**config.mk**
```make
export PLATFORM = ihp-sg13g2
export DESIGN_NAME = shift4_seq_ctrl
export DESIGN_NICKNAME = d
export VERILOG_FILES = /design/src/rtl/shift4_seq_ctrl.sv
export SDC_FILE = /design/constraint.sdc
export NUM_CORES = 1
export LEC_CHECK = 0
export ABC_AREA = 1
export BUFFER_PORTS_ARGS = -buffer_cell sg13g2_buf_2
export CAP_MARGIN = 15
export CORE_AREA = 18 18 81 84
export DETAILED_ROUTE_END_ITERATION = 6
export DIE_AREA = 0 0 99 102
export GPL_TIMING_DRIVEN = 0
export PLACE_DENSITY = 0.6
export SLEW_MARGIN = 40
export SYNTH_ARGS = -nofsm -noshare
export SYNTH_HDL_FRONTEND = slang
export SYNTH_SLANG_ARGS = --single-unit
```
**constraint.sdc**
```tcl
create_clock -name clk -period 1.4 [get_ports clk]
set_input_delay 0.21 -clock clk [delete_from_list [all_inputs] [get_ports clk]]
set_output_delay 0.21 -clock clk [all_outputs]
set_load 0.005 [all_outputs]
```
**src/rtl/shift4_seq_ctrl.sv**
```systemverilog
// Round-robin sequencer for a shared 4-bit shift register.
// Each granted word gets one load strobe, SHIFT_CNT enable strobes and a done pulse.
module shift4_seq_ctrl #(
    parameter int unsigned SHIFT_CNT = 4,
    parameter int unsigned CNT_W     = 4
) (
    input  logic       clk,
    input  logic       areset_n,
    input  logic [1:0] req_valid,
    input  logic [3:0] req_data0,
    input  logic [3:0] req_data1,
    output logic [1:0] req_ready,
    input  logic       hold,
    input  logic       abort,
    output logic       sr_load,
    output logic       sr_ena,
    output logic [3:0] sr_data,
    output logic       busy,
    output logic       done,
    output logic       done_id
);

    typedef enum logic [1:0] {
        IDLE,
        LOAD,
        SHIFT,
        DONE
    } state_t;

    state_t           state, state_nxt;
    logic [CNT_W-1:0] cnt, cnt_nxt;
    logic [3:0]       sr_data_nxt;
    logic             last_grant, last_grant_nxt;
    logic             gnt_id, gnt_id_nxt;
    logic             win_id;

    // With both requesters valid, the one not served last time wins.
    always_comb begin
        case (req_valid)
            2'b01:   win_id = 1'b0;
            2'b10:   win_id = 1'b1;
            2'b11:   win_id = ~last_grant;
            default: win_id = 1'b0;
        endcase
    end

    always_comb begin
        state_nxt      = state;
        cnt_nxt        = cnt;
        sr_data_nxt    = sr_data;
        last_grant_nxt = last_grant;
        gnt_id_nxt     = gnt_id;
        req_ready      = '0;
        sr_load        = 1'b0;
        sr_ena         = 1'b0;
        busy           = (state != IDLE);
        done           = 1'b0;
        done_id        = 1'b0;

        case (state)
            IDLE: begin
                // req_ready is gated by areset_n so every output reads 0 while reset is held.
                if (areset_n && !abort && (req_valid != 2'b00)) begin
                    req_ready      = win_id ? 2'b10 : 2'b01;
                    sr_data_nxt    = win_id ? req_data1 : req_data0;
                    gnt_id_nxt     = win_id;
                    last_grant_nxt = win_id;
                    cnt_nxt        = CNT_W'(SHIFT_CNT);
                    state_nxt      = LOAD;
                end
            end
            LOAD: begin
                sr_load   = 1'b1;
                state_nxt = abort ? IDLE : SHIFT;
            end
            SHIFT: begin
                if (abort) begin
                    state_nxt = IDLE;
                end else if (!hold) begin
                    sr_ena  = 1'b1;
                    cnt_nxt = cnt - 1'b1;
                    if (cnt == CNT_W'(1)) begin
                        state_nxt = DONE;
                    end
                end
            end
            DONE: begin
                done      = 1'b1;
                done_id   = gnt_id;
                state_nxt = IDLE;
            end
            default: begin
                state_nxt = IDLE;
            end
        endcase
    end

    always_ff @(posedge clk or negedge areset_n) begin
        if (!areset_n) begin
            state      <= IDLE;
            cnt        <= '0;
            sr_data    <= '0;
            last_grant <= 1'b1;
            gnt_id     <= 1'b0;
        end else begin
            state      <= state_nxt;
            cnt        <= cnt_nxt;
            sr_data    <= sr_data_nxt;
            last_grant <= last_grant_nxt;
            gnt_id     <= gnt_id_nxt;
        end
    end

endmodule

```
==> metrics.yaml, run 1 <==
cts_setup_buffers: 0
cts.sinks: 12
seqPwrFrac_pct: 65.0
status: "complete, no violations"
grt_pass1_wl_mm: 3.95
via_per_inst: 5.09
internal_power_uw: 731
wl_per_cell_um: 18.8
drv_fanout: 0
die_width_um: 99
path_cells: "buf_2 > buf_2 > nand2_2 > nor2_2 > nand2_2 > buf_1 > nor2_2 > buf_2"
drv_cap: 0
dp_cells: 126
netlist-cell-type-count: 16
syn_nets: 112
routed_wl_mm: 2.43
critical_path_class: "primary input to output port"
synth_xor_area_share_pct: 0
drtPass1Iterations: 4
htree_num_levels: 1
synth_comb_area_leader: "simple AND/OR/NAND/NOR gates"
drive_gt1_share_pct: 34.1
period_minus_slack_ns: 1.19
clk_path_buf_depth: 2
r2r-end: "sr_data[1]"
final_hold_viol_count: 0
nets: 145
path_depth: 8
portBuffers: 24
synth_seq_cells: 12
worst-path-max-fanout: 8
ant_nets: 0
taps: 0
metal2_length_mm: 1.23
dp_hpwl_mm: 2.10
io_pins: 25
finalInstanceArea_um2: 1560
syn_inst: 98
timing.final.crit_share_pct: 84.8
relSlewSlack_pct: 91.9
crit_buf_inv: 4
power.density_nw_per_um2: 623
synthTopCellsByArea: "dfrbpq_1 46%, nand2_1 19%, inv_1 5.1%"
worst_pin_slew_ns: 0.202
clkLatencyLatePin_ns: 0.16
pwr-share-clk_pct: 11.4
cp-start-kind: "primary input"
worst_setup_path_end_kind: "output port"
cp_common_cell: "buf_2"
placed_area_um2: 1530
power_uw: 971
cpLargestDelayFamily: "buffers and inverters"
cts_tree: "done"
yosysSeqAreaShare_pct: 45.8
avgSynthCellArea_um2: 13.1
crit_required_ns: 1.19
clk_pin_slew_ns: 0.07
die_area_um2: 10100
max_freq_ghz: 0.842
cts-resized-gates: 0
coreArea_um2: 4010
seq_area_um2: 588
swShare_pct: 24.7
grt_max_degree: 9
clockRootBuffer: "buf_2"
p_comb_share_pct: 23.6
final_max_slew_viol_count: 0
metal3_length_mm: 1.19
area_growth_pct: 21.5
cp.arrival_ns: 0.98
route.detailed.drc: 0
p_sw_uw: 239
synth_compound_area_share_pct: 8.20
crit_path_start: "areset_n"
synthMuxAreaShare_pct: 0
reg2reg_depth: 6
ctsHoldBuffers: 0
cpPeakStageDelay_ns: 0.18
vias: 656
final_cell_count_no_fill: 129
setup_viol_count_final: 0
num_antenna_cells: 0
gp_congestion: 0.533
synth_top_area_share_pct: 45.8
leakage_nw: 158
tns_ns: 0
grt_pass1_vias: 682
multi_input_area_um2: 579
start_util_pct: 32.0
num_rows: 17
slowest_stage: "buf_1"
grt_remaining_overflow: 0
ys_warn_count: 1
rsz0062_at_grt: "no"
fin_skew_ns: 0.000750
antenna_found_initial: 0
irDropWorstVdd_uv: 4890
initialDrtViolationCount: 50
post-synth-top-area-cell: "dfrbpq_1"
synthSimpleGateAreaFrac_pct: 36.9
numCtsBuffers: 3
hold_class: "primary input to flop"
metal4_wirelength_um: 6
grt_usage_pct: 3.58
fillerInstances: 278
synth_area_um2: 1280
cp-endpoint: "req_ready[0]"
die_y_um: 102
r2r_setup_slack_ns: 0.52
r2r_start: "state[0]"
## power groups by stage
stage | clock network (mW) | registers, mW | logic [mW]
floorplan | 0 | 0.630 | 0.145
detailed placement | 0 | 0.640 | 0.233
CTS | 0.117 | 0.632 | 0.232
finish | 0.110 | 0.631 | 0.229
global placement | 0 | 0.640 | 0.221
global route | 0.129 | 0.641 | 0.261
## Yosys cell counts
library cell and instances:
nor3_1 2, inv_1 12, nor2_1 7, nand2_2 4, nor4_1 1, nand3_1 2, a21oi_1 4, inv_2 1
nor2b_1 2, nor2_2 5, a21oi_2 1, inv_4 4, dfrbpq_1 12, o21ai_1 6, nand2_1 34, nor2b_2 1
## worst min-delay path by stage
stage,slack (ns),to,start,cells after the start
after floorplan,0.27,state[1],abort,1
after global placement,0.28,last_grant,last_grant,2
after detailed placement,0.28,last_grant,last_grant,2
after CTS,0.18,state[1],abort,2
after global routing,0.18,state[1],abort,2
final,0.19,state[1],abort,2
## cell usage in the layout, fill, tap and decap left out
master	n
o21ai_1	6
nand3_1	2
nor2_2	5
nor2b_2	1
inv_4	4
nand2_2	4
buf_2	28
a21oi_2	1
dfrbpq_1	12
nand2_1	34
nor3_1	2
nor2b_1	2
inv_2	1
inv_1	12
nor4_1	1
nor2_1	7
a21oi_1	4
buf_1	3
## worst register-to-register path, delay by kind of cell, from the launching register on
family	cells	stage delay, ns
and+or+nand+nor	4	0.29
DFF	1	0.25
buffers and inverters	2	0.23
## final cells by class
cell class | count | share of cell area [%]
inverter | 17 | 7.45
sequential | 12 | 37.7
clock buffer | 3 | 1.75
multi-input combinational | 69 | 37.1
timing repair buffer | 28 | 15.9
## logic make-up after synthesis
| kind of cell | count (synthesis) |
|---|---|
| AOI/OAI and AO/OA | 11 |
| buffers and inverters | 17 |
| DFF | 12 |
| and+or+nand+nor | 58 |
## sequential cells by signal (all words and copies together), names as in the netlist
signal / cells
cnt: 4
sr_data: 4
state: 2
gnt_id: 1
last_grant: 1
## per-layer routing
layer   vias to the layer above  share of wire (%)  GRT usage [%]
Metal3                        2                 49           6.35
Metal4                        0               0.25              0
Metal1                      371                  -              -
Metal2                      283                 51           8.09
Metal5                        -                  0              0
## metrics by stage
step           util [%]  worst slack (ns)  hold WS [ns]
6_report           38.9             0.213         0.193
5_1_grt            38.9             0.102         0.183
4_1_cts            38.8            0.0873         0.184
3_5_place_dp       38.1            0.0941         0.283
3_3_place_gp       37.4             0.268         0.277
2_1_floorplan         -             0.646         0.269
(Power assumes the default switching activity.)
==> inputs of run 2 (changes only) <==
--- a/config.mk
+++ b/config.mk
@@ -12,7 +12,7 @@
 export DETAILED_ROUTE_END_ITERATION = 6
 export DIE_AREA = 0 0 99 102
 export GPL_TIMING_DRIVEN = 0
-export PLACE_DENSITY = 0.6
+export PLACE_DENSITY = 0.62
 export SLEW_MARGIN = 40
 export SYNTH_ARGS = -nofsm -noshare
 export SYNTH_HDL_FRONTEND = slang
==> constraint.sdc (replaced) <==
create_clock -name clk -period 1 [get_ports clk]
set_input_delay 0.15 -clock clk [delete_from_list [all_inputs] [get_ports clk]]
set_output_delay 0.15 -clock clk [all_outputs]
set_load 0.005 [all_outputs]
==> run 2 against run 1 <==
Effect of this change:
- clock power grew 39%
- die area is the same
- cell count grew 1.6%
- critical endpoint is now req_ready[1]
- combinational power grew 51%
- worst setup slack lost 0.15 ns
- sequential cell count is the same
- power grew 43%
- largest cell class unchanged
- worst hold slack lost 0.056 ns
- first-iteration DRC count shrank 74%
==> metrics.yaml, run 2 (synthesis gave the netlist of run 1 again) <==
placed_area_um2: 1530  # unchanged
critical_path_class: "flop to output port"  # was primary input to output port
final_hold_viol_count: 0  # unchanged
numCtsBuffers: 3  # unchanged
hold_class: "primary input to flop"  # unchanged
pwr-share-clk_pct: 11.0  # was 11.4%
nets: 147  # was 145
cts_tree: "done"  # unchanged
area_growth_pct: 25.6  # was 21.5%
worst_setup_path_end_kind: "output port"  # unchanged
drv_cap: 0  # unchanged
taps: 0  # unchanged
internal_power_mw: 1.04  # was 731 µW
power.density_nw_per_um2: 859  # was 623 nW/µm²
grt_pass1_vias: 686  # was 682
tns_ns: 0  # unchanged
cp.arrival_ns: 0.79  # was 0.98 ns
rsz0062_at_grt: "yes"  # was no
coreArea_um2: 4010  # unchanged
final_cell_mix: "33 x nand2_1, 27 x buf_2, 12 x inv_1"  # was 34 x nand2_1, 28 x buf_2, 12 x inv_1, 12 x dfrbpq_1, 7 x nor2_1
drtPass1Iterations: 4  # unchanged
cp-start-kind: "flop"  # was primary input
finalInstanceArea_um2: 1610  # was 1560 µm²
clk_path_buf_depth: 2  # unchanged
p_comb_share_pct: 25.0  # was 23.6%
relSlewSlack_pct: 91.3  # was 91.9%
finish.utilization_pct: 40.2  # was 38.9%
cts.sinks: 12  # unchanged
dp_hpwl_mm: 2.07  # was 2.10 mm
seqPwrFrac_pct: 64.0  # was 65.0%
min_path_cells: 2  # unchanged
clockRootBuffer: "buf_2"  # unchanged
vias: 662  # was 656
metal3_length_mm: 1.21  # was 1.19 mm
die_y_um: 102  # unchanged
num_antenna_cells: 0  # unchanged
final_max_slew_viol_count: 0  # unchanged
initialDrtViolationCount: 13  # was 50
final_common_cell: "nand2_1"  # unchanged
clk_pin_slew_ns: 0.06  # was 0.07 ns
via_per_inst: 5.05  # was 5.09
route.detailed.drc: 0  # unchanged
gp_congestion: 0.538  # was 0.533
status: "complete, no violations"  # unchanged
routed_wl_mm: 2.48  # was 2.43 mm
grt_max_degree: 9  # unchanged
drv_fanout: 0  # unchanged
die_width_um: 99  # unchanged
die_area_um2: 10100  # unchanged
holdWs_ns: 0.138  # was 0.193 ns
grt_remaining_overflow: 0  # unchanged
clkLatencyLatePin_ns: 0.17  # was 0.16 ns
start_util_pct: 32.0  # unchanged
wl_per_cell_um: 19.0  # was 18.8 µm
ant_nets: 0  # unchanged
fin_skew_ns: 0.00129  # was 0.000750 ns
timing.final.crit_share_pct: 93.7
portBuffers: 24  # unchanged
num_rows: 17  # unchanged
metal4_wirelength_um: 2  # was 6 µm
metal2_length_mm: 1.28  # was 1.23 mm
largestRegisters: "cnt: 4 flops, sr_data: 4 flops, state: 2 flops"  # unchanged
antenna_found_initial: 0  # unchanged
irDropWorstVdd_uv: 13200  # was 4890 µV
setup_viol_count_final: 0  # unchanged
reg2reg_depth: 8  # was 6
worst-path-max-fanout: 8  # unchanged
grt_pass1_wl_mm: 4.01  # was 3.95 mm
p_sw_uw: 342  # was 239 µW
htree_num_levels: 1  # unchanged
crit_required_ns: 0.85  # was 1.19 ns
grt_usage_pct: 3.66  # was 3.58%
io_pins: 25  # unchanged
leakage_nw: 155  # was 158 nW
worst_pin_slew_ns: 0.219  # was 0.202 ns
period_minus_slack_ns: 0.937
drive_gt1_share_pct: 36.6  # was 34.1%
swShare_pct: 24.7  # about the same
max_freq_ghz: 1.07
## run 2: cell types whose count changed in the layout (fill, tap and decap cells not counted), sizes merged
cell | before | now
buf | 31 | 33
## run 2: path summary, 6_finish.rpt
kind,endpoint,slack [ns],from
max,req_ready[1],0.06,last_grant
min,state[1],0.14,abort
max reg2reg,cnt[2],0.17,state[1]
min reg2reg,gnt_id,0.30,gnt_id
max in group asynchronous,sr_data[1],0.49,areset_n
min in group asynchronous,state[1],0.22,areset_n
## run 2: critical path: stages (launching register included)
cell	delay [ns]
dfrbpq_1	0.20
inv_2	0.04
a21oi_2	0.10
buf_8	0.10
nor2b_2	0.10
buf_2	0.08
## run 2: power by group through the flow
stage               clock network, mW  logic, mW  registers [mW]
global placement                    0      0.308           0.894
floorplan                           0      0.203           0.882
detailed placement                  0      0.331           0.895
global route                    0.183      0.390           0.899
CTS                             0.161      0.334           0.888
finish                          0.153      0.346           0.886
## run 2: layout make-up
cell class                      count  area [µm²]
Inverter                           17         116
Clock buffer                        3        27.2
Sequential cell                    12         591
Multi-Input combinational cell     69         582
Timing Repair Buffer               30         294
Fill cell                         274        2400
## run 2: timing repair
item	in CTS	in global routing
pin swaps	0	2
resized for setup	6	3
setup endpoints to repair	3	3
setup buffers	0	3
hold buffers	0	0
## run 2: metrics by stage
| step | cells | setup WS [ns] | power, mW |
|---|---|---|---|
| 2_1_floorplan | 98 | 0.272 | 1.09 |
| 3_3_place_gp | 122 | 0.00862 | 1.20 |
| 3_5_place_dp | 126 | -0.121 | 1.23 |
| 4_1_cts | 128 | 0.00892 | 1.38 |
| 5_1_grt | 131 | -0.0155 | 1.47 |
| 6_report | 131 | 0.0630 | 1.38 |
## run 2: per-layer routing
layer | up-vias | part of all wire [%] | GRT usage [%]
Metal5 | - | 0 | 0
Metal4 | 0 | 0.081 | 0
Metal3 | 2 | 49 | 6.35
Metal2 | 284 | 51 | 8.46
Metal1 | 376 | - | -
==> inputs of run 3 (changes only) <==
--- a/config.mk
+++ b/config.mk
@@ -8,11 +8,10 @@
 export ABC_AREA = 1
 export BUFFER_PORTS_ARGS = -buffer_cell sg13g2_buf_2
 export CAP_MARGIN = 15
-export CORE_AREA = 18 18 81 84
+export CORE_UTILIZATION = 30
 export DETAILED_ROUTE_END_ITERATION = 6
-export DIE_AREA = 0 0 99 102
 export GPL_TIMING_DRIVEN = 0
-export PLACE_DENSITY = 0.62
+export PLACE_DENSITY = 0.58
 export SLEW_MARGIN = 40
 export SYNTH_ARGS = -nofsm -noshare
 export SYNTH_HDL_FRONTEND = slang
==> run 3 against run 2 <==
Effect of this change:
- sequential cell count stayed put
- final area is 3.2% higher
- cell count is 5.3% higher
- clock power hardly changed
- combinational power is 3% higher
- critical path type unchanged
- largest power group unchanged
- non-clock buffer count is 7 higher
- sequential share of layout area is 1.1 points lower
- worst setup slack worse by 0.0053 ns
==> metrics.yaml, run 3 (synthesis gave the netlist of run 1 again) <==
taps: 0  # unchanged
timing.final.crit_share_pct: 94.2  # was 93.7%
die_width_um: 100  # was 99 µm
path_cells: "nor2_2 > nand2_2 > buf_8 > nor2_2 > buf_2"  # was inv_2 > a21oi_2 > buf_8 > nor2b_2 > buf_2
finish.utilization_pct: 42.4  # was 40.2%
final_cell_mix: "33 x nand2_1, 27 x buf_2, 12 x inv_1"  # unchanged
setup_viol_count_final: 0  # unchanged
grt_max_degree: 9  # unchanged
vias: 678  # was 662
dp_cells: 126  # unchanged
coreArea_um2: 3920  # was 4010 µm²
rsz0062_at_grt: "yes"  # unchanged
r2r-end: "cnt[2]"  # unchanged
htree_num_levels: 1  # unchanged
cp.arrival_ns: 0.79  # about the same
clk_path_buf_depth: 2  # unchanged
leakage_nw: 146  # was 155 nW
dp_hpwl_mm: 2.04  # was 2.07 mm
start_util_pct: 32.7  # was 32.0%
slowest_stage: "dfrbpq_2"  # was dfrbpq_1
final_hold_viol_count: 0  # unchanged
clk_pin_slew_ns: 0.06  # about the same
initialDrtViolationCount: 44  # was 13
cts_tree: "done"  # unchanged
finalInstanceArea_um2: 1660  # was 1610 µm²
layout_setup_ws_ns: 0.0578  # was 0.0630 ns
cp-endpoint: "req_ready[0]"  # was req_ready[1]
r2r_start: "state[1]"  # unchanged
nets: 154  # was 147
reg2reg_depth: 8  # unchanged
grt_usage_pct: 3.65  # was 3.66%
final_common_cell: "nand2_1"  # unchanged
die_y_um: 100  # was 102 µm
final_cell_count_no_fill: 138  # was 131
num_rows: 16  # was 17
worst-path-max-fanout: 8  # unchanged
largestRegisters: "cnt: 4 flops, sr_data: 4 flops, state: 2 flops"  # unchanged
drive_gt1_share_pct: 34.8  # was 36.6%
portBuffers: 24  # unchanged
die_area_um2: 10100  # about the same
fillerInstances: 270  # was 274
clockRootBuffer: "buf_2"  # unchanged
tns_ns: 0  # unchanged
numCtsBuffers: 3  # unchanged
final_max_slew_viol_count: 0  # unchanged
power.density_nw_per_um2: 837  # was 859 nW/µm²
min_path_cells: 2  # unchanged
cp_common_cell: "nor2_2"
power_mw: 1.39  # was 1.38 mW
area_growth_pct: 29.6  # was 25.6%
drv_fanout: 0  # unchanged
gp_congestion: 0.532  # was 0.538
status: "complete, no violations"  # unchanged
crit_required_ns: 0.85  # about the same
cpPeakStageDelay_ns: 0.23  # was 0.20 ns
r2r_setup_slack_ns: 0.15  # was 0.17 ns
antenna_found_initial: 0  # unchanged
critical_path_class: "flop to output port"  # unchanged
cp-start-kind: "flop"  # unchanged
crit_path_start: "state[1]"  # was last_grant
irDropWorstVdd_uv: 12900  # was 13,200 µV
clkLatencyLatePin_ns: 0.16  # was 0.17 ns
routed_wl_mm: 2.47  # was 2.48 mm
drv_cap: 0  # unchanged
route.detailed.drc: 0  # unchanged
holdWs_ns: 0.137  # was 0.138 ns
wl_per_cell_um: 17.9  # was 19.0 µm
placed_area_um2: 1530  # unchanged
hold_class: "primary input to flop"  # unchanged
fin_skew_ns: 0.00201  # was 0.00129 ns
max_freq_ghz: 1.06  # was 1.07 GHz
grt_remaining_overflow: 0  # unchanged
period_minus_slack_ns: 0.942  # was 0.937 ns
grt_pass1_vias: 703  # was 686
ant_nets: 0  # unchanged
num_antenna_cells: 0  # unchanged
via_per_inst: 4.91  # was 5.05
drtPass1Iterations: 4  # unchanged
worst_pin_slew_ns: 0.211  # was 0.219 ns
worst_setup_path_end_kind: "output port"  # unchanged
cts.sinks: 12  # unchanged
dp_slack_ns: -0.111  # was -0.121 ns
io_pins: 25  # unchanged
relSlewSlack_pct: 91.6  # was 91.3%
grt_pass1_wl_mm: 3.99  # was 4.01 mm
==> run 3: changes by cell type in the layout (fill, tap and decap cells not counted) <==
cell   delta
buf_1     +7
==> run 3: routing by layer <==
layer,global-route usage [%],wire length [µm],vias up
Metal1,-,-,387
Metal2,8.76,1250,289
Metal3,6.14,1200,2
Metal4,0,10,0
Metal5,0,0,-
==> run 3: final cells by class <==
cell class / count / area, µm² / share of cell area [%]
Inverter: 17 / 116 / 6.99
Sequential cell: 12 / 591 / 35.6
Timing Repair Buffer: 37 / 345 / 20.7
Multi-Input combinational cell: 69 / 582 / 35.0
Clock buffer: 3 / 27.2 / 1.64
==> run 3: worst max-delay path, delay by kind of cell, from the launching register on <==
kind | cells | cell delay, ns
flip-flops | 1 | 0.23
AND/OR/NAND/NOR | 3 | 0.22
buffers and inverters | 2 | 0.18
==> run 3: how the worst min path moves through the flow <==
stage                    start         end
floorplan                abort    state[1]
global placement    last_grant  last_grant
detailed placement  last_grant  last_grant
CTS                      abort    state[1]
global route             abort    state[1]
finish                   abort    state[1]
==> run 3: timing repair <==
| item | 4_1_cts | 5_1_grt |
|---|---|---|
| pin swaps | 0 | 4 |
| hold buffers | 0 | 0 |
| setup endpoints to repair | 3 | 3 |
| gates resized for setup | 5 | 4 |
| setup buffers | 0 | 10 |
==> run 3: power breakdown <==
part           total [mW]  internal, mW  switching (mW)
sequential          0.884         0.821          0.0626
clock               0.151        0.0600          0.0909
combinational       0.356         0.171           0.185
